### src/rtl/puf_parallel_sampler.sv
// ============================================================================
// Module   : puf_parallel_sampler
// Purpose  : Majority-vote sampler for a parallel array of race-arbiter PUFs.
// Optional : PUF_SAMPLER_STABILITY_EN adds per-channel disagreement flags.
// Revision : 1.0
// ============================================================================
`default_nettype none

module puf_parallel_sampler #(
    parameter int NUM_CH     = 8,
    parameter int CHAL_W     = 8,
    parameter int EN_W       = 32,
    parameter int SETTLE_CYC = 4,
    parameter int VOTE_N     = 3
) (
    input  logic              clock,
    input  logic              reset,
    input  logic              start,
    input  logic [CHAL_W-1:0] challenge,
    input  logic [EN_W-1:0]   enable,
    output logic              busy,
    output logic [CHAL_W-1:0] puf_challenge,
    output logic [EN_W-1:0]   puf_enable,
    output logic              race_go,
    input  logic [NUM_CH-1:0] arb_in,
    output logic [NUM_CH-1:0] resp,
    output logic              resp_valid,
    input  logic              resp_ready,
    output logic [NUM_CH-1:0] unstable
);

    localparam int CNT_W = $clog2(VOTE_N + 1);
    localparam int SET_W = $clog2(SETTLE_CYC + 1);

    localparam logic [CNT_W-1:0] VOTE_LAST   = CNT_W'(VOTE_N - 1);
    localparam logic [CNT_W-1:0] VOTE_HALF   = CNT_W'(VOTE_N / 2);
    localparam logic [SET_W-1:0] SETTLE_LAST = SET_W'(SETTLE_CYC - 1);

    localparam logic [2:0] S_IDLE   = 3'd0;
    localparam logic [2:0] S_ARM    = 3'd1;
    localparam logic [2:0] S_SETTLE = 3'd2;
    localparam logic [2:0] S_SAMPLE = 3'd3;
    localparam logic [2:0] S_DONE   = 3'd4;

    if ((VOTE_N < 1) || ((VOTE_N % 2) == 0)) begin : g_bad_vote_n
        $error("puf_parallel_sampler: VOTE_N must be odd and >= 1");
    end
    if (SETTLE_CYC < 1) begin : g_bad_settle
        $error("puf_parallel_sampler: SETTLE_CYC must be >= 1");
    end

    logic [2:0]        state_q, state_d;
    logic [CHAL_W-1:0] chal_q, chal_d;
    logic [EN_W-1:0]   en_q, en_d;
    logic [CNT_W-1:0]  cnt_q [NUM_CH];
    logic [CNT_W-1:0]  cnt_d [NUM_CH];
    logic [CNT_W-1:0]  round_q, round_d;
    logic [SET_W-1:0]  settle_q, settle_d;
    logic [NUM_CH-1:0] resp_q, resp_d;
    logic              valid_q, valid_d;
    logic              last_round;

    assign last_round = (round_q == VOTE_LAST);

    always_ff @(posedge clock) begin
        if (!reset) begin
            state_q <= S_IDLE;
        end else begin
            state_q <= state_d;
        end
    end

    always_comb begin
        state_d = state_q;
        case (state_q)
            S_IDLE:   if (start) state_d = S_ARM;
            S_ARM:    state_d = S_SETTLE;
            S_SETTLE: if (settle_q == SETTLE_LAST) state_d = S_SAMPLE;
            S_SAMPLE: state_d = last_round ? S_DONE : S_ARM;
            S_DONE:   if (resp_ready) state_d = S_IDLE;
            default:  state_d = S_IDLE;
        endcase
    end

    always_comb begin
        busy    = (state_q != S_IDLE);
        race_go = (state_q == S_SETTLE) || (state_q == S_SAMPLE);
    end

    // Responses are decided from the post-increment counts so they land on DONE entry.
    always_comb begin
        chal_d   = chal_q;
        en_d     = en_q;
        cnt_d    = cnt_q;
        round_d  = round_q;
        settle_d = settle_q;
        resp_d   = resp_q;
        valid_d  = valid_q;
        case (state_q)
            S_IDLE: begin
                if (start) begin
                    chal_d  = challenge;
                    en_d    = enable;
                    round_d = '0;
                    for (int i = 0; i < NUM_CH; i++) begin
                        cnt_d[i] = '0;
                    end
                end
            end
            S_ARM:    settle_d = '0;
            S_SETTLE: settle_d = settle_q + SET_W'(1);
            S_SAMPLE: begin
                round_d = round_q + CNT_W'(1);
                for (int i = 0; i < NUM_CH; i++) begin
                    cnt_d[i] = cnt_q[i] + CNT_W'(arb_in[i]);
                end
                if (last_round) begin
                    valid_d = 1'b1;
                    for (int i = 0; i < NUM_CH; i++) begin
                        resp_d[i] = (cnt_d[i] > VOTE_HALF);
                    end
                end
            end
            S_DONE:   if (resp_ready) valid_d = 1'b0;
            default:  valid_d = 1'b0;
        endcase
    end

    always_ff @(posedge clock) begin
        if (!reset) begin
            chal_q   <= '0;
            en_q     <= '0;
            round_q  <= '0;
            settle_q <= '0;
            resp_q   <= '0;
            valid_q  <= 1'b0;
            for (int i = 0; i < NUM_CH; i++) begin
                cnt_q[i] <= '0;
            end
        end else begin
            chal_q   <= chal_d;
            en_q     <= en_d;
            round_q  <= round_d;
            settle_q <= settle_d;
            resp_q   <= resp_d;
            valid_q  <= valid_d;
            for (int i = 0; i < NUM_CH; i++) begin
                cnt_q[i] <= cnt_d[i];
            end
        end
    end

    assign puf_challenge = chal_q;
    assign puf_enable    = en_q;
    assign resp          = resp_q;
    assign resp_valid    = valid_q;

`ifdef PUF_SAMPLER_STABILITY_EN
    localparam logic [CNT_W-1:0] VOTE_MAX = CNT_W'(VOTE_N);

    logic [NUM_CH-1:0] unstable_q, unstable_d;

    // A channel is unstable when its votes were neither unanimous 0 nor unanimous 1.
    always_comb begin
        unstable_d = unstable_q;
        if ((state_q == S_SAMPLE) && last_round) begin
            for (int i = 0; i < NUM_CH; i++) begin
                unstable_d[i] = (cnt_d[i] != '0) && (cnt_d[i] != VOTE_MAX);
            end
        end
    end

    always_ff @(posedge clock) begin
        if (!reset) begin
            unstable_q <= '0;
        end else begin
            unstable_q <= unstable_d;
        end
    end

    assign unstable = unstable_q;
`else
    assign unstable = '0;
`endif

endmodule

`default_nettype wire

### config.mk
export PLATFORM = ihp-sg13g2
export DESIGN_NAME = puf_parallel_sampler
export DESIGN_NICKNAME = d
export VERILOG_FILES = /design/src/rtl/puf_parallel_sampler.sv
export SDC_FILE = /design/constraint.sdc
export NUM_CORES = 1
export LEC_CHECK = 0
export BUFFER_PORTS_ARGS = -buffer_cell sg13g2_buf_4
export CORE_ASPECT_RATIO = 1.25
export CORE_MARGIN = 30
export CORE_UTILIZATION = 50
export CTS_CLUSTER_DIAMETER = 40
export DETAILED_ROUTE_END_ITERATION = 10
export PLACE_DENSITY_LB_ADDON = 0.3
export SETUP_SLACK_MARGIN = 0.5
export SYNTH_ARGS = -nofsm -noshare
export SYNTH_HDL_FRONTEND = slang
export SYNTH_SLANG_ARGS = --single-unit
### constraint.sdc
create_clock -name clock -period 1.5 [get_ports clock]
set_clock_uncertainty 0.2 [all_clocks]
set_input_delay 0.15 -clock clock [delete_from_list [all_inputs] [get_ports clock]]
set_output_delay 0.15 -clock clock [all_outputs]
set_load 0.1 [all_outputs]
### ihp-sg13g2_excerpts/config.mk
# Excerpt of ihp-sg13g2/config.mk
# A value set with ?= is a default, which the design's own settings replace.
export DONT_USE_CELLS += \
sg13g2_lgcp_1 \
sg13g2_sighold \
sg13g2_slgcp_1 \
sg13g2_dfrbp_2
export IO_PLACER_V ?= Metal2
export IO_PLACER_H ?= Metal3
export CORE_MARGIN ?= 17.5
export PLACE_DENSITY ?= 0.65
export MIN_ROUTING_LAYER    ?= Metal2
export MAX_ROUTING_LAYER    ?= Metal5
### ihp-sg13g2_excerpts/tech.lef
# Excerpt of ihp-sg13g2/lef/sg13g2_tech.lef
LAYER Metal1
  TYPE ROUTING ;
  DIRECTION HORIZONTAL ;
  PITCH 0.42 ;
  WIDTH 0.16 ;
END Metal1
LAYER Metal2
  TYPE ROUTING ;
  DIRECTION VERTICAL ;
  PITCH 0.48 ;
  WIDTH 0.20 ;
END Metal2
LAYER Metal3
  TYPE ROUTING ;
  DIRECTION HORIZONTAL ;
  PITCH 0.42 ;
  WIDTH 0.20 ;
END Metal3
LAYER Metal4
  TYPE ROUTING ;
  DIRECTION VERTICAL ;
  PITCH 0.48 ;
  WIDTH 0.20 ;
END Metal4
LAYER Metal5
  TYPE ROUTING ;
  DIRECTION HORIZONTAL ;
  PITCH 0.42 ;
  WIDTH 0.20 ;
END Metal5
# Excerpt of ihp-sg13g2/lef/sg13g2_stdcell.lef
SITE CoreSite
  CLASS CORE ;
  SIZE 0.48 BY 3.78 ;
END CoreSite
### ihp-sg13g2_excerpts/setRC.tcl
# Excerpt of ihp-sg13g2/setRC.tcl
# Resistance in kohm and capacitance in pF, per um of wire. Final timing uses extracted values instead.
set_layer_rc -layer Metal2 -resistance 2.53519E-03 -capacitance 1.69121E-04
set_layer_rc -layer Metal3 -resistance 1.54329E-03 -capacitance 1.82832E-04
set_layer_rc -layer Metal4 -resistance 6.31424E-04 -capacitance 1.66454E-04
set_layer_rc -layer Metal5 -resistance 6.84051E-04 -capacitance 8.57431E-05
set_wire_rc -signal -resistance 2.07259E-03 -capacitance 1.73072E-04
set_wire_rc -clock -resistance 2.48603E-03 -capacitance 1.44812E-04
### ihp-sg13g2_excerpts/cells.lib
/* Parts of the Liberty data used for synthesis and timing (excerpt, values as in the source). It
   holds, for a selection of cell families, the type with the most instances after synthesis (run
   1). Some cells of the worst setup path after synthesis (run 1) are included. Some of that path's
   arcs have their delay table, in full. Of an arc's conditions, only those that set its delay on
   the path are kept. Further tables are examples, with their first few index points only.
   Everything else is left out. */
/* ihp-sg13g2/lib/sg13g2_stdcell_typ_1p20V_25C.lib */
library (sg13g2_stdcell_typ_1p20V_25C) {
  delay_model : table_lookup;
  capacitive_load_unit (1,pf);
  leakage_power_unit : "1pW";
  time_unit : "1ns";
  voltage_unit : "1V";
  input_threshold_pct_fall : 50;
  input_threshold_pct_rise : 50;
  nom_temperature : 25;
  nom_voltage : 1.2;
  output_threshold_pct_fall : 50;
  output_threshold_pct_rise : 50;
  slew_lower_threshold_pct_fall : 20;
  slew_lower_threshold_pct_rise : 20;
  slew_upper_threshold_pct_fall : 80;
  slew_upper_threshold_pct_rise : 80;
  operating_conditions (sg13g2_stdcell_typ_1p20V_25C) {
    process : 1;
    temperature : 25;
    voltage : 1.2;
  }
  lu_table_template (TIMING_DELAY_7x7ds1) {
    variable_1 : input_net_transition;
    variable_2 : total_output_net_capacitance;
  }
  power_lut_template (passive_POWER_7x1ds1) {
    variable_1 : input_transition_time;
  }
  cell (sg13g2_a21o_1) {
    area : 12.7008;
    pin (X) {
      direction : "output";
      function : "((A1*A2)+B1)";
      timing () {
        related_pin : "A1";
        timing_sense : positive_unate;
        timing_type : combinational;
        when : "!B1";
        cell_rise (TIMING_DELAY_7x7ds1) {
          index_1 ("0.0186, 0.0966, 0.174, 0.3294, 0.6408, 1.263, 2.5074");
          index_2 ("0.001, 0.0234, 0.039, 0.0648, 0.108, 0.18, 0.3");
          values ( \
            "0.0807687, 0.15146, 0.195473, 0.267231, 0.386899, 0.586296, 0.918436", \
            "0.116643, 0.187459, 0.231451, 0.303439, 0.423359, 0.623019, 0.954578", \
            "0.142067, 0.214006, 0.258032, 0.330026, 0.450148, 0.649615, 0.981533", \
            "0.179515, 0.252822, 0.297045, 0.368987, 0.488854, 0.688005, 1.02054", \
            "0.23237, 0.310828, 0.354629, 0.426105, 0.545922, 0.745166, 1.07728", \
            "0.304206, 0.395567, 0.439475, 0.510596, 0.629839, 0.829268, 1.1608", \
            "0.396364, 0.507762, 0.554141, 0.625639, 0.74573, 0.944857, 1.27636" \
          );
        }
      }
    }
    pin (A1) {
      direction : "input";
      capacitance : 0.00271758;
      rise_capacitance : 0.00270998;
      fall_capacitance : 0.00272519;
    }
    pin (A2) {
      direction : "input";
      capacitance : 0.00280734;
      rise_capacitance : 0.00285139;
      fall_capacitance : 0.00276328;
    }
    pin (B1) {
      direction : "input";
      capacitance : 0.00263163;
      rise_capacitance : 0.00269596;
      fall_capacitance : 0.00256731;
    }
  }
  cell (sg13g2_a21oi_1) {
    area : 9.072;
    cell_leakage_power : 114.477;
    pin (Y) {
      direction : "output";
      function : "!((A1*A2)+B1)";
    }
    pin (A1) {
      direction : "input";
      capacitance : 0.00301392;
      rise_capacitance : 0.00298592;
      fall_capacitance : 0.00304192;
    }
    pin (A2) {
      direction : "input";
      capacitance : 0.00304949;
      rise_capacitance : 0.00309582;
      fall_capacitance : 0.00300316;
    }
    pin (B1) {
      direction : "input";
      capacitance : 0.00287829;
      rise_capacitance : 0.0029488;
      fall_capacitance : 0.00280779;
    }
  }
  cell (sg13g2_buf_1) {
    area : 7.2576;
    cell_leakage_power : 110.317;
    pin (X) {
      direction : "output";
      function : "A";
    }
    pin (A) {
      direction : "input";
      capacitance : 0.00226339;
      rise_capacitance : 0.00229273;
      fall_capacitance : 0.00223405;
    }
  }
  cell (sg13g2_buf_2) {
    area : 9.072;
    pin (X) {
      direction : "output";
      function : "A";
      timing () {
        related_pin : "A";
        timing_sense : positive_unate;
        timing_type : combinational;
        cell_fall (TIMING_DELAY_7x7ds1) {
          index_1 ("0.0186, 0.0966, 0.174, 0.3294, 0.6408, 1.263, 2.5074");
          index_2 ("0.001, 0.0468, 0.078, 0.1296, 0.216, 0.36, 0.6");
          values ( \
            "0.0610477, 0.122568, 0.157706, 0.215185, 0.311077, 0.470558, 0.736255", \
            "0.0973287, 0.160149, 0.195372, 0.252816, 0.348678, 0.508213, 0.773823", \
            "0.121182, 0.185907, 0.221283, 0.278717, 0.374545, 0.533945, 0.799671", \
            "0.154834, 0.224317, 0.259635, 0.317004, 0.4127, 0.572011, 0.837483", \
            "0.200369, 0.278554, 0.314848, 0.371552, 0.466412, 0.625818, 0.890958", \
            "0.25536, 0.348347, 0.386094, 0.442896, 0.537948, 0.696205, 0.961124", \
            "0.323575, 0.436744, 0.478766, 0.539276, 0.635419, 0.794093, 1.05872" \
          );
        }
      }
    }
    pin (A) {
      direction : "input";
      capacitance : 0.00261926;
      rise_capacitance : 0.002663;
      fall_capacitance : 0.00257552;
    }
  }
  cell (sg13g2_dfrbpq_1) {
    area : 48.9888;
    cell_leakage_power : 510.516;
    pin (Q) {
      direction : "output";
      function : "IQ";
    }
    pin (CLK) {
      direction : "input";
      capacitance : 0.00276968;
      rise_capacitance : 0.00296935;
      fall_capacitance : 0.00253673;
      internal_power () {
        rise_power (passive_POWER_7x1ds1) {
          index_1 ("0.0186, 0.0966");
          values ( \
            "0.0110468, 0.0106605" \
          );
        }
      }
    }
    pin (D) {
      direction : "input";
      capacitance : 0.00141962;
      rise_capacitance : 0.00140953;
      fall_capacitance : 0.00142972;
    }
    pin (RESET_B) {
      direction : "input";
      capacitance : 0.00508666;
      rise_capacitance : 0.00509659;
      fall_capacitance : 0.00507838;
    }
    ff (IQ,IQN) {
      clear : "RESET_B'";
      clocked_on : "CLK";
      next_state : "D";
    }
  }
  cell (sg13g2_nand3_1) {
    area : 9.072;
    cell_leakage_power : 87.1848;
    pin (Y) {
      direction : "output";
      function : "!(A*B*C)";
    }
    pin (A) {
      direction : "input";
      capacitance : 0.00287977;
      rise_capacitance : 0.00291574;
      fall_capacitance : 0.0028438;
    }
    pin (B) {
      direction : "input";
      capacitance : 0.00300949;
      rise_capacitance : 0.00311491;
      fall_capacitance : 0.00290407;
    }
    pin (C) {
      direction : "input";
      capacitance : 0.00297917;
      rise_capacitance : 0.00310025;
      fall_capacitance : 0.00285809;
    }
  }
  cell (sg13g2_o21ai_1) {
    area : 9.072;
    cell_leakage_power : 126.64;
    pin (Y) {
      direction : "output";
      function : "!((A1+A2)*B1)";
    }
    pin (A1) {
      direction : "input";
      capacitance : 0.00337155;
      rise_capacitance : 0.00346418;
      fall_capacitance : 0.00327892;
    }
    pin (A2) {
      direction : "input";
      capacitance : 0.0033406;
      rise_capacitance : 0.00352754;
      fall_capacitance : 0.00315366;
    }
    pin (B1) {
      direction : "input";
      capacitance : 0.00320963;
      rise_capacitance : 0.00329962;
      fall_capacitance : 0.00311964;
    }
  }
}
[Cells and area after synthesis (run 1), for the excerpt's cell types]
Cells by type
  dfrbpq_1: number 73, total area 3576.2 sq um
  o21ai_1: number 62, total area 562.5 sq um
  a21oi_1: number 54, total area 489.9 sq um
  nand3_1: number 52, total area 471.7 sq um
  buf_1: number 42, total area 304.8 sq um
  buf_2: number 9, total area 81.6 sq um
  a21o_1: number 1, total area 12.7 sq um
  other types (20): number 139, total area 1371.6 sq um
  all cells: number 432, total area 6871.1 sq um

[Worst setup path after synthesis (run 1), arc by arc]
Ideal clock, no wire load.
Start of the path
  path kind: register to register
  launch clock arrival: 0.0000 ns
Arcs
  dfrbpq_1: arc CLK to Q, edges rise to fall, input transition 0.0000 ns, output load 0.0102 pF, cell delay 0.1678 ns
  buf_2: arc A to X, edges fall to fall, input transition 0.0408 ns, output load 0.0280 pF, cell delay 0.1078 ns
  nor2b_1: arc A to Y, edges fall to rise, input transition 0.0552 ns, output load 0.1027 pF, cell delay 0.6417 ns
  a21o_1: arc A1 to X, edges rise to rise, input transition 0.8451 ns, output load 0.0031 pF, cell delay 0.2637 ns
  a221oi_1: arc B2 to Y, edges rise to fall, input transition 0.0502 ns, output load 0.0014 pF, cell delay 0.0640 ns
At the end point
  arrival: 1.2448 ns
  required time: 1.1637 ns
  slack: -0.0811 ns

==> results of run 1 <==
## Yosys cell counts, drive strengths merged
library cell / instances / area (um2)
a21o: 1 / 12.7
a21oi: 54 / 490
a221oi: 19 / 276
a22oi: 2 / 21.7
and2: 19 / 172
buf: 52 / 401
dfrbpq: 73 / 3580
inv: 14 / 76.2
nand2: 20 / 145
nand2b: 2 / 18.1
nand3: 52 / 472
nand3b: 2 / 25.4
nand4: 1 / 10.9
nor2: 14 / 102
nor2b: 5 / 45.4
nor3: 11 / 107
nor4: 8 / 87.1
o21ai: 62 / 562
or2: 1 / 9.07
or3: 8 / 102
or4: 1 / 14.5
tiehi: 1 / 7.26
tielo: 1 / 7.26
xnor2: 9 / 131
## cells by family after synthesis
logic type / after synthesis / synth area share
AND/OR/NAND/NOR: 144 / 0.191
AO/OA/AOI/OAI: 138 / 0.198
flip-flops: 73 / 0.520
buffers and inverters: 66 / 0.0694
XOR/XNOR: 9 / 0.0190
other: 2 / 0.00211
## metrics by stage
stage	instance area [um2]	setup slack (ps)	cells	hold WS (ps)
CTS	12400	229	753	4.15
detailed placement	9090	208	631	101
global placement	9090	245	631	98.7
floorplan	7610	312	511	59.3
## timing repair
item / CTS
pin swaps: 54
setup buffers: 37
hold buffers: 53
gates cloned: 0
endpoints found under the hold margin: 72
gates resized for setup: 198
endpoints found under the setup margin: 123
==> results.sh, run 1 <==
export IMPL_initial_core_util=0.513
export IMPL_ys_ff_latch=73
export IMPL_netlist_area_mm2=0.00687
export IMPL_cts_sinks=73
export IMPL_io_pins=111
export IMPL_synth_avg_cell_area_um2=15.9
export IMPL_h_tree_depth=4
export IMPL_status="stopped before the end"
export IMPL_fp_dieH_um=191
export IMPL_stop_stage="5_1_grt"
export IMPL_cts_buffer_depth=2
export IMPL_first_error="[ERROR DPL-0038] Utilization greater than 100%, impossible to legalize"
export IMPL_yosysWarnings=1
export IMPL_worst_endpoint_kind="sequential cell input"
export IMPL_port_buffers=102
export IMPL_ys_types=27
export IMPL_dpl_hpwl_um=13600
export IMPL_yosysSeqAreaShare=0.520
export IMPL_synth_cells=432
export IMPL_num_rows=34
export IMPL_crit_endpoint="puf_enable[5]$_SDFFE_PN0P_/D"
export IMPL_grt_max_degree=17
export IMPL_clock_root_buffer="buf_4"
export IMPL_routabilityCongestion=0.550
export IMPL_cts_buffers=17
export IMPL_die_w_um=165
==> inputs of run 2 (changes only) <==
==> config.mk (replaced) <==
export PLATFORM = ihp-sg13g2
export DESIGN_NAME = puf_parallel_sampler
export DESIGN_NICKNAME = d
export VERILOG_FILES = /design/src/rtl/puf_parallel_sampler.sv
export SDC_FILE = /design/constraint.sdc
export NUM_CORES = 1
export LEC_CHECK = 0
export BUFFER_PORTS_ARGS = -buffer_cell sg13g2_buf_4
export CORE_MARGIN = 30
export CORE_UTILIZATION = 35
export DETAILED_ROUTE_END_ITERATION = 10
export PLACE_DENSITY_LB_ADDON = 0.15
export SYNTH_ARGS = -nofsm -noshare
export SYNTH_HDL_FRONTEND = slang
export SYNTH_SLANG_ARGS = --single-unit
==> run 2 against run 1 <==
Against the previous run: the flow now finishes, with violations (max-fanout violations); synthesized cell count did not move; area after synthesis did not move.
==> results.sh, run 2 <==
export IMPL_status="finished, violations left"
export IMPL_violations="max-fanout violations"
export IMPL_slowest_stage="dlygate4sd3_1"
export IMPL_fp_coreArea_mm2=0.0195
export IMPL_dpl_hpwl_um=14200
export IMPL_ir_drop_uv=10200
export IMPL_path_delay_family="buffers and inverters"
export IMPL_vias=3853
export IMPL_seqPwrFrac=0.453
export IMPL_rsz0062_at_grt="false"
export IMPL_synth_avg_cell_area_um2=15.9
export IMPL_cp_cell_sequence="nor3_2, buf_1, nand3_1, dlygate4sd3_1, a21oi_1"
export IMPL_synth_most_common_cell="dfrbpq_1"
export IMPL_worst_setup_path_type="flip-flop to flip-flop"
export IMPL_yosysTopAreaCell="dfrbpq_1"
export IMPL_period_minus_slack_ps=1430
export IMPL_largest_register_ffs=32
export IMPL_grt_pass1_vias=4118
export IMPL_synthTopCellsByCount="73 x dfrbpq_1, 62 x o21ai_1, 54 x a21oi_1"
export IMPL_drc=0
export IMPL_startpoint_type="flip-flop"
export IMPL_syn2layout_area_growth_pct=56.5
export IMPL_wl_um=18100
export IMPL_wl_metal3_um=7930
export IMPL_netlist_area_mm2=0.00687
export IMPL_path_clk_slew_ps=30
export IMPL_hold_violations=0
export IMPL_cts_tree="built"
export IMPL_cts_buffer_depth=2
export IMPL_grt_max_degree=17
export IMPL_tns_ps=0
export IMPL_finalNetCount=751
export IMPL_ys_top_cells_by_area="dfrbpq_1 52%, o21ai_1 8.2%, a21oi_1 7.1%"
export IMPL_yosysWarnings=1
export IMPL_metal4_length_um=255
export IMPL_maxCapViolCount=0
export IMPL_internal_power_mw=4.78
export IMPL_slew_headroom=0.868
export IMPL_cp_max_fo=8
export IMPL_routedWlPerCell_um=25.7
export IMPL_timing_final_crit_share=0.955
export IMPL_combPwrFrac=0.183
export IMPL_io_pins=111
export IMPL_postRouteAntennaNets=0
export IMPL_yosysTopAreaCellShare=0.520
export IMPL_layout_commonest_cell="buf_4"
export IMPL_grt_usage=0.0614
export IMPL_vias_per_cell=5.47
export IMPL_max_freq_mhz=698
export IMPL_power_leakage_nw=640
export IMPL_worstPathArrival_ps=1400
export IMPL_swShare=0.234
export IMPL_wl_metal2_um=9880
export IMPL_dr_pass1_iters=4
export IMPL_h_tree_depth=4
export IMPL_synthFlopType="dfrbpq_1"
export IMPL_drive_gt1_frac=0.188
export IMPL_yosysSeqAreaShare=0.520
export IMPL_clock_root_buffer="buf_8"
export IMPL_p_sw_mw=1.46
export IMPL_drv_fanout=1
export IMPL_cts_buffers=17
export IMPL_hp_class="flip-flop to flip-flop"
export IMPL_dieArea_mm2=0.0400
export IMPL_clock_power_share=0.364
export IMPL_maxSlewViolCount=0
export IMPL_max_slew_worst_pin_slew_ps=331
export IMPL_cts_sinks=73
export IMPL_final_cell_mix="101 x buf_4, 73 x dfrbpq_1, 73 x tiehi"
export IMPL_antenna_found_initial=0
export IMPL_cp_num_buf_inv=2
export IMPL_p_per_area_mw_per_mm2=581
export IMPL_routabilityCongestion=0.526
export IMPL_clk_latency_ps=290
export IMPL_fp_dieH_um=200
export IMPL_cpPeakStageDelay_ps=400
export IMPL_hold_ws_ps=106
export IMPL_num_rows=37
export IMPL_initial_core_util=0.352
export IMPL_setup_viol_count_final=0
export IMPL_die_w_um=200
export IMPL_grt_pass1_wl_um=27600
export IMPL_required_ps=1470
export IMPL_port_buffers=102
export IMPL_ys_types=27
export IMPL_postCtsSetupRepairBufs=0
export IMPL_drt_iter0_drc=253
export IMPL_ys_ff_latch=73
export IMPL_gr_total_overflow=0
export IMPL_worst_setup_path_end_kind="flip-flop"
export IMPL_nWellTaps=0
export IMPL_synth_cells=432
export IMPL_diodes=0
## run 2: area by class of cell
class,count,area [um2]
clock buffers,17,749
clock inverters,7,38.1
fillers,1054,8790
inverters,14,76.2
multi-input cells,291,2810
flip-flops and latches,73,3580
tie cells,81,588
repair buffers,221,2920
## run 2: path summary, 6_finish.rpt
kind / start / end / slack [ps] / cells past startpoint
setup / recovery: state_q[1] / puf_enable[3] / 70 / 5
hold / removal: puf_enable[21] / puf_enable[21] / 110 / 2
setup reg to reg: state_q[1] / puf_enable[3] / 70 / 5
hold reg to reg: puf_enable[21] / puf_enable[21] / 110 / 2
## run 2: kinds of logic (layout without fill, tap and decap cells)
kind of cell / Yosys count / after routing / synth area share
other: 2 / 81 / 0.00211
buffers and inverters: 66 / 259 / 0.0694
DFF: 73 / 73 / 0.520
and+or+nand+nor: 144 / 144 / 0.191
AOI/OAI and AO/OA: 138 / 138 / 0.198
xor gates and xnor gates: 9 / 9 / 0.0190
## run 2: timing repair
item,4_1_cts,5_1_grt
hold buffers,55,0
resized for setup,3,3
setup endpoints to repair,2,2
hold endpoints to repair,62,0
## run 2: metrics by stage
step                      instances  instance area (um2)  power (mW)  utilization  setup slack (ps)
after floorplan                 511                 7450        3.53            -               153
after global placement          625                 9040        3.87        0.463               173
after detailed placement        625                 9040        3.88        0.463               133
after CTS                       704                10700        6.28        0.549              20.0
after global routing            704                10800        6.44        0.550              4.24
final                           704                10800        6.25        0.550              68.1
## run 2: worst register-to-register path: stages (launching register included)
cell and delay (ps):
dfrbpq_1 220, nor3_2 130, buf_1 190, nand3_1 110
dlygate4sd3_1 400, a21oi_1 60
## run 2: power by group through the flow
stage               registers (mW)  logic [mW]  clock network (mW)
floorplan                     3.15       0.377                   0
detailed placement            2.85        1.02                   0
finish                        2.83        1.14                2.28
CTS                           2.83        1.13                2.32
global placement              2.85        1.02                   0
global route                  2.84        1.21                2.39
## run 2: layer usage
| metal | global-route usage | vias up | share of wire |
|---|---|---|---|
| Metal3 | 0.0979 | 90 | 0.44 |
| Metal4 | 0 | 8 | 0.014 |
| Metal1 | - | 2043 | - |
| Metal2 | 0.154 | 1712 | 0.55 |
| Metal5 | 0 | - | 0.0016 |
Power figures use the tool's default switching activity.
==> inputs of run 3 (changes only) <==
--- a/config.mk
+++ b/config.mk
@@ -6,6 +6,7 @@
 export NUM_CORES = 1
 export LEC_CHECK = 0
 export BUFFER_PORTS_ARGS = -buffer_cell sg13g2_buf_4
+export CAP_MARGIN = 20
 export CORE_MARGIN = 30
 export CORE_UTILIZATION = 35
 export DETAILED_ROUTE_END_ITERATION = 10
==> constraint.sdc (replaced) <==
create_clock -name clock -period 1.5 [get_ports clock]
set_clock_uncertainty 0.2 [all_clocks]
set_input_delay 0.15 -clock clock [delete_from_list [all_inputs] [get_ports clock]]
set_output_delay 0.15 -clock clock [all_outputs]
set_load 0.01 [all_outputs]
==> run 3 against run 2 <==
Against the previous run: the flow still finishes with violations (max-fanout violations); final area is 0.42% lower; sequential power barely moved; die area unchanged; register-to-register slack better by 100 ps; core utilization is 0.23 points lower; critical path depth is the same; global-route usage fell by 0.093 points; via count shrank 2.6%; maximum frequency increased by 1.8%; sequential share of layout area increased by 0.14 points; clock-buffer cell count did not move.
==> results.sh, run 3 (synthesis results as in run 2) <==
export IMPL_vias=3753
export IMPL_whs_endpoint="puf_enable[0]"
export IMPL_port_buffers=102
export IMPL_max_slew_worst_pin_slew_ps=234
export IMPL_clock_root_buffer="buf_8"
export IMPL_violations="max-fanout violations"
export IMPL_drc=0
export IMPL_h_tree_depth=4
export IMPL_drv_fanout=1
export IMPL_finalNetCount=752
export IMPL_maxSlewViolCount=0
export IMPL_seqPwrFrac=0.482
export IMPL_worstRegToRegCells=6
export IMPL_postRouteAntennaNets=0
export IMPL_startpoint_type="flip-flop"
export IMPL_fp_coreArea_mm2=0.0195
export IMPL_max_freq_mhz=711
export IMPL_final_cell_mix="103 x buf_4, 73 x dfrbpq_1, 73 x tiehi"
export IMPL_dr_pass1_iters=4
export IMPL_seq_area_mm2=0.00358
export IMPL_power_leakage_nw=632
export IMPL_tns_ps=0
export IMPL_nWellTaps=0
export IMPL_drt_iter0_drc=189
export IMPL_drive_gt1_frac=0.190
export IMPL_p_per_area_mw_per_mm2=548
export IMPL_syn2layout_area_growth_pct=55.8
export IMPL_final_cells=705
export IMPL_die_w_um=200
export IMPL_antenna_found_initial=0
export IMPL_cts_sinks=73
export IMPL_setup_viol_count_final=0
export IMPL_status="finished, violations left"
export IMPL_ir_drop_uv=77300
export IMPL_required_ps=1150
export IMPL_min_from="puf_enable[0]"
export IMPL_cts_tree="built"
export IMPL_clk_latency_ps=290
export IMPL_vias_per_cell=5.32
export IMPL_routabilityCongestion=0.541
export IMPL_routedWlPerCell_um=25.0
export IMPL_swShare=0.189
export IMPL_grt_usage=0.0605
export IMPL_hold_ws_ps=107
export IMPL_slew_headroom=0.907
export IMPL_num_rows=37
export IMPL_period_minus_slack_ps=1410
export IMPL_hp_class="flip-flop to flip-flop"
export IMPL_worst_setup_path_type="flip-flop to primary output"
export IMPL_internal_power_mw=4.76
export IMPL_hold_violations=0
export IMPL_p_sw_mw=1.11
export IMPL_multiInputGateArea_mm2=0.00280
export IMPL_grt_max_degree=17
export IMPL_rsz0062_at_grt="false"
export IMPL_maxCapViolCount=0
export IMPL_cts_buffer_depth=2
export IMPL_io_pins=111
export IMPL_dpl_hpwl_um=13900
export IMPL_fillCellCount=1084
export IMPL_diodes=0
export IMPL_layout_commonest_cell="buf_4"
export IMPL_preCtsSetupSlack_ps=190
export IMPL_gr_total_overflow=0
export IMPL_r2r_start="state_q[1]"
export IMPL_fp_dieH_um=200
export IMPL_dieArea_mm2=0.0400
export IMPL_grt_pass1_vias=4100
export IMPL_worstPathArrival_ps=1060
export IMPL_largest_register_ffs=32
export IMPL_hold_depth=2
export IMPL_rr_endpoint="puf_enable[5]"
export IMPL_worst_setup_path_end_kind="primary output"
export IMPL_clock_power_share=0.390
export IMPL_r2r_setup_slack_ps=170
export IMPL_cp_max_fo=7
export IMPL_wl_um=17600
export IMPL_grt_pass1_wl_um=27400
export IMPL_cts_buffers=17
export IMPL_timing_final_crit_share=0.938
export IMPL_dp_cells=630
export IMPL_fin_ws_ps=93.0
export IMPL_path_clk_slew_ps=30
export IMPL_initial_core_util=0.352
export IMPL_combPwrFrac=0.128
## run 3: layout make-up
class	instances	area share
clock buffers	17	0.0700
clock inverters	7	0.00356
inverters	14	0.00729
repair buffers	222	0.268
flip-flops and latches	73	0.334
multi-input cells	291	0.262
tie cells	81	0.0549
## run 3: timing repair
item                                   in CTS  in global routing
setup buffers                               0                  0
endpoints found under the hold margin      65                  0
gates resized for setup                     1                  1
hold buffers                               51                  0
setup endpoints to repair                   1                  1
## run 3: layer usage
metal	vias to the layer above	share of wire	global-route usage	wire length [um]
Metal1	2048	-	-	-
Metal2	1664	0.54	0.151	9530
Metal3	41	0.45	0.0966	7850
Metal4	0	0.014	0	242
Metal5	-	0	0	0
## run 3: critical path, stage by stage (launching register included)
cell	delay, ps
dfrbpq_1	220
nor3_2	150
inv_2	80
buf_2	110
buf_2	120
buf_4	90
## run 3: worst max path at each step
stage / startpoint / endpoint
after global routing: state_q[1] / busy
after CTS: state_q[1] / busy
after floorplan: state_q[0] / cnt_q[0]
final: state_q[1] / busy
after global placement: state_q[1] / puf_enable[15]
after detailed placement: state_q[1] / puf_enable[13]
## run 3: power by group through the flow
stage | clock network (mW) | registers [mW] | logic [mW]
floorplan | 0 | 2.86 | 0.305
global route | 2.41 | 2.84 | 0.825
global placement | 0 | 2.85 | 0.659
finish | 2.29 | 2.83 | 0.752
CTS | 2.34 | 2.83 | 0.753
detailed placement | 0 | 2.85 | 0.664
## run 3: stage by stage
step | cell area, um2 | power [mW] | util
after floorplan | 7440 | 3.16 | -
after global placement | 9080 | 3.51 | 0.465
after detailed placement | 9080 | 3.52 | 0.465
after CTS | 10700 | 5.92 | 0.548
after global routing | 10700 | 6.08 | 0.548
final | 10700 | 5.87 | 0.548
==> inputs of run 4 (changes only) <==
--- a/config.mk
+++ b/config.mk
@@ -8,7 +8,8 @@
 export BUFFER_PORTS_ARGS = -buffer_cell sg13g2_buf_4
 export CAP_MARGIN = 20
 export CORE_MARGIN = 30
-export CORE_UTILIZATION = 35
+export CORE_UTILIZATION = 30
+export CTS_CLUSTER_SIZE = 6
 export DETAILED_ROUTE_END_ITERATION = 10
 export PLACE_DENSITY_LB_ADDON = 0.15
 export SYNTH_ARGS = -nofsm -noshare
==> constraint.sdc (replaced) <==
create_clock -name clock -period 1.76 [get_ports clock]
set_clock_uncertainty 0.2 [all_clocks]
set_input_delay 0.176 -clock clock [delete_from_list [all_inputs] [get_ports clock]]
set_output_delay 0.176 -clock clock [all_outputs]
set_load 0.01 [all_outputs]
==> run 4 against run 3 <==
Against the previous run: the run still ends with max-fanout violations unresolved; clock-buffer cell count unchanged; core utilization down 6.9 points; sequential share of layout area up 0.17 points.
==> results.sh, run 4 (synthesis results as in run 2) <==
export IMPL_clock_root_buffer="buf_8"
export IMPL_dp_cells=617
export IMPL_final_cells=698
export IMPL_drc=0
export IMPL_timing_final_crit_share=0.930
export IMPL_grt_usage=0.0549
export IMPL_cpPeakStageDelay_ps=400
export IMPL_slowest_stage="dlygate4sd3_1"
export IMPL_cts_buffers=17
export IMPL_max_freq_mhz=611
export IMPL_clk_latency_ps=300
export IMPL_h_tree_depth=4
export IMPL_drt_iter0_drc=186
export IMPL_power_leakage_nw=798
export IMPL_dieArea_mm2=0.0447
export IMPL_die_w_um=211
export IMPL_dr_pass1_iters=4
export IMPL_wl_um=18100
export IMPL_grt_max_degree=17
export IMPL_layout_commonest_cell="buf_4"
export IMPL_syn2layout_area_growth_pct=55.0
export IMPL_finalNetCount=745
export IMPL_nWellTaps=0
export IMPL_vias_per_cell=5.45
export IMPL_path_delay_family="buffers and inverters"
export IMPL_vias=3807
export IMPL_p_per_area_mw_per_mm2=468
export IMPL_startpoint_type="flip-flop"
export IMPL_port_buffers=102
export IMPL_fillCellCount=1335
export IMPL_tns_ps=0
export IMPL_cp_max_fo=6
export IMPL_grt_pass1_vias=4111
export IMPL_cp_common_cell="buf_1"
export IMPL_required_ps=1740
export IMPL_cts_buffer_depth=2
export IMPL_path_clk_slew_ps=30
export IMPL_fp_coreArea_mm2=0.0222
export IMPL_maxSlewViolCount=0
export IMPL_setup_viol_count_final=0
export IMPL_cts_tree="built"
export IMPL_largest_register_ffs=32
export IMPL_rsz0062_at_grt="false"
export IMPL_initial_core_util=0.309
export IMPL_ir_drop_uv=6800
export IMPL_diodes=0
export IMPL_worstPathArrival_ps=1610
export IMPL_worst_setup_path_type="flip-flop to flip-flop"
export IMPL_postRouteAntennaNets=0
export IMPL_drive_gt1_frac=0.179
export IMPL_routabilityCongestion=0.551
export IMPL_status="finished, violations left"
export IMPL_grt_pass1_wl_um=27900
export IMPL_maxCapViolCount=0
export IMPL_max_slew_worst_pin_slew_ps=214
export IMPL_antenna_found_initial=0
export IMPL_fp_dieH_um=211
export IMPL_slew_headroom=0.915
export IMPL_drv_fanout=1
export IMPL_worst_setup_path_end_kind="flip-flop"
export IMPL_hold_violations=0
export IMPL_violations="max-fanout violations"
export IMPL_cp_cell_sequence="buf_1, and2_2, buf_1, nand3_1, a221oi_1, dlygate4sd3_1"
export IMPL_gr_total_overflow=0
export IMPL_period_minus_slack_ps=1640
export IMPL_io_pins=111
export IMPL_cts_sinks=73
export IMPL_hp_class="flip-flop to flip-flop"
export IMPL_routedWlPerCell_um=25.9
export IMPL_dpl_hpwl_um=13900
export IMPL_cp_num_buf_inv=3
export IMPL_final_cell_mix="104 x buf_4, 73 x dfrbpq_1, 73 x tiehi"
export IMPL_num_rows=39
## run 4: cell count changes in the layout (fill, tap and decap cells not counted), moves of 2 or more
cell,change
buf_2,-8
dlygate4sd3_1,+4
buf_1,-2
buf_8,-2
## run 4: worst paths after layout
kind / depth (start not counted) / endpoint / slack (ps) / from
max: 6 / cnt_q[0] / 120 / state_q[0]
min: 2 / puf_challenge[0] / 110 / puf_challenge[0]
max reg2reg: 6 / cnt_q[0] / 120 / state_q[0]
min reg2reg: 2 / puf_challenge[0] / 110 / puf_challenge[0]
## run 4: area by class of cell
cell class	instances	area (um2)	share of cell area
clock buffer	17	749	0.0704
clock inverter	7	38.1	0.00358
inverter	14	76.2	0.00716
multi-input combinational	291	2810	0.263
sequential	73	3580	0.336
tie	81	588	0.0552
timing repair buffer	215	2820	0.265
## run 4: through the flow
stage | power (mW) | utilization | setup slack [ps] | hold WS (ps) | cell area [um2]
final | 4.99 | 0.479 | 123 | 107 | 10700
after global routing | 5.18 | 0.479 | 34.4 | 119 | 10700
after CTS | 5.04 | 0.479 | 32.1 | 112 | 10600
after detailed placement | 2.98 | 0.403 | 260 | 102 | 8950
after global placement | 2.98 | 0.403 | 318 | 97.5 | 8950
after floorplan | 2.70 | - | 631 | 85.3 | 7440
## run 4: layer usage
layer / up-vias / routed length [um] / part of all wire / GRT usage
Metal3: 31 / 8160 / 0.45 / 0.0899
Metal4: 0 / 164 / 0.0091 / 0.000877
Metal2: 1751 / 9780 / 0.54 / 0.134
Metal1: 2025 / - / - / -
Metal5: - / 0 / 0 / 0
## run 4: repair_timing
item,CTS,global route
gates resized for setup,0,1
endpoints found under the hold margin,62,0
setup endpoints to repair,0,2
setup buffers,0,2
hold buffers,55,0
## run 4: report_power, final
part	internal, mW	switching [mW]
sequential	2.37	0.0438
clock	1.37	0.574
combinational	0.299	0.327
total	4.04	0.945
## run 4: worst register-to-register path: cells and delay by family (launching register included)
kind	cells	stage delay [ps]
buf+inv	3	690
simple gates	2	250
flops	1	230
compound gates	1	150
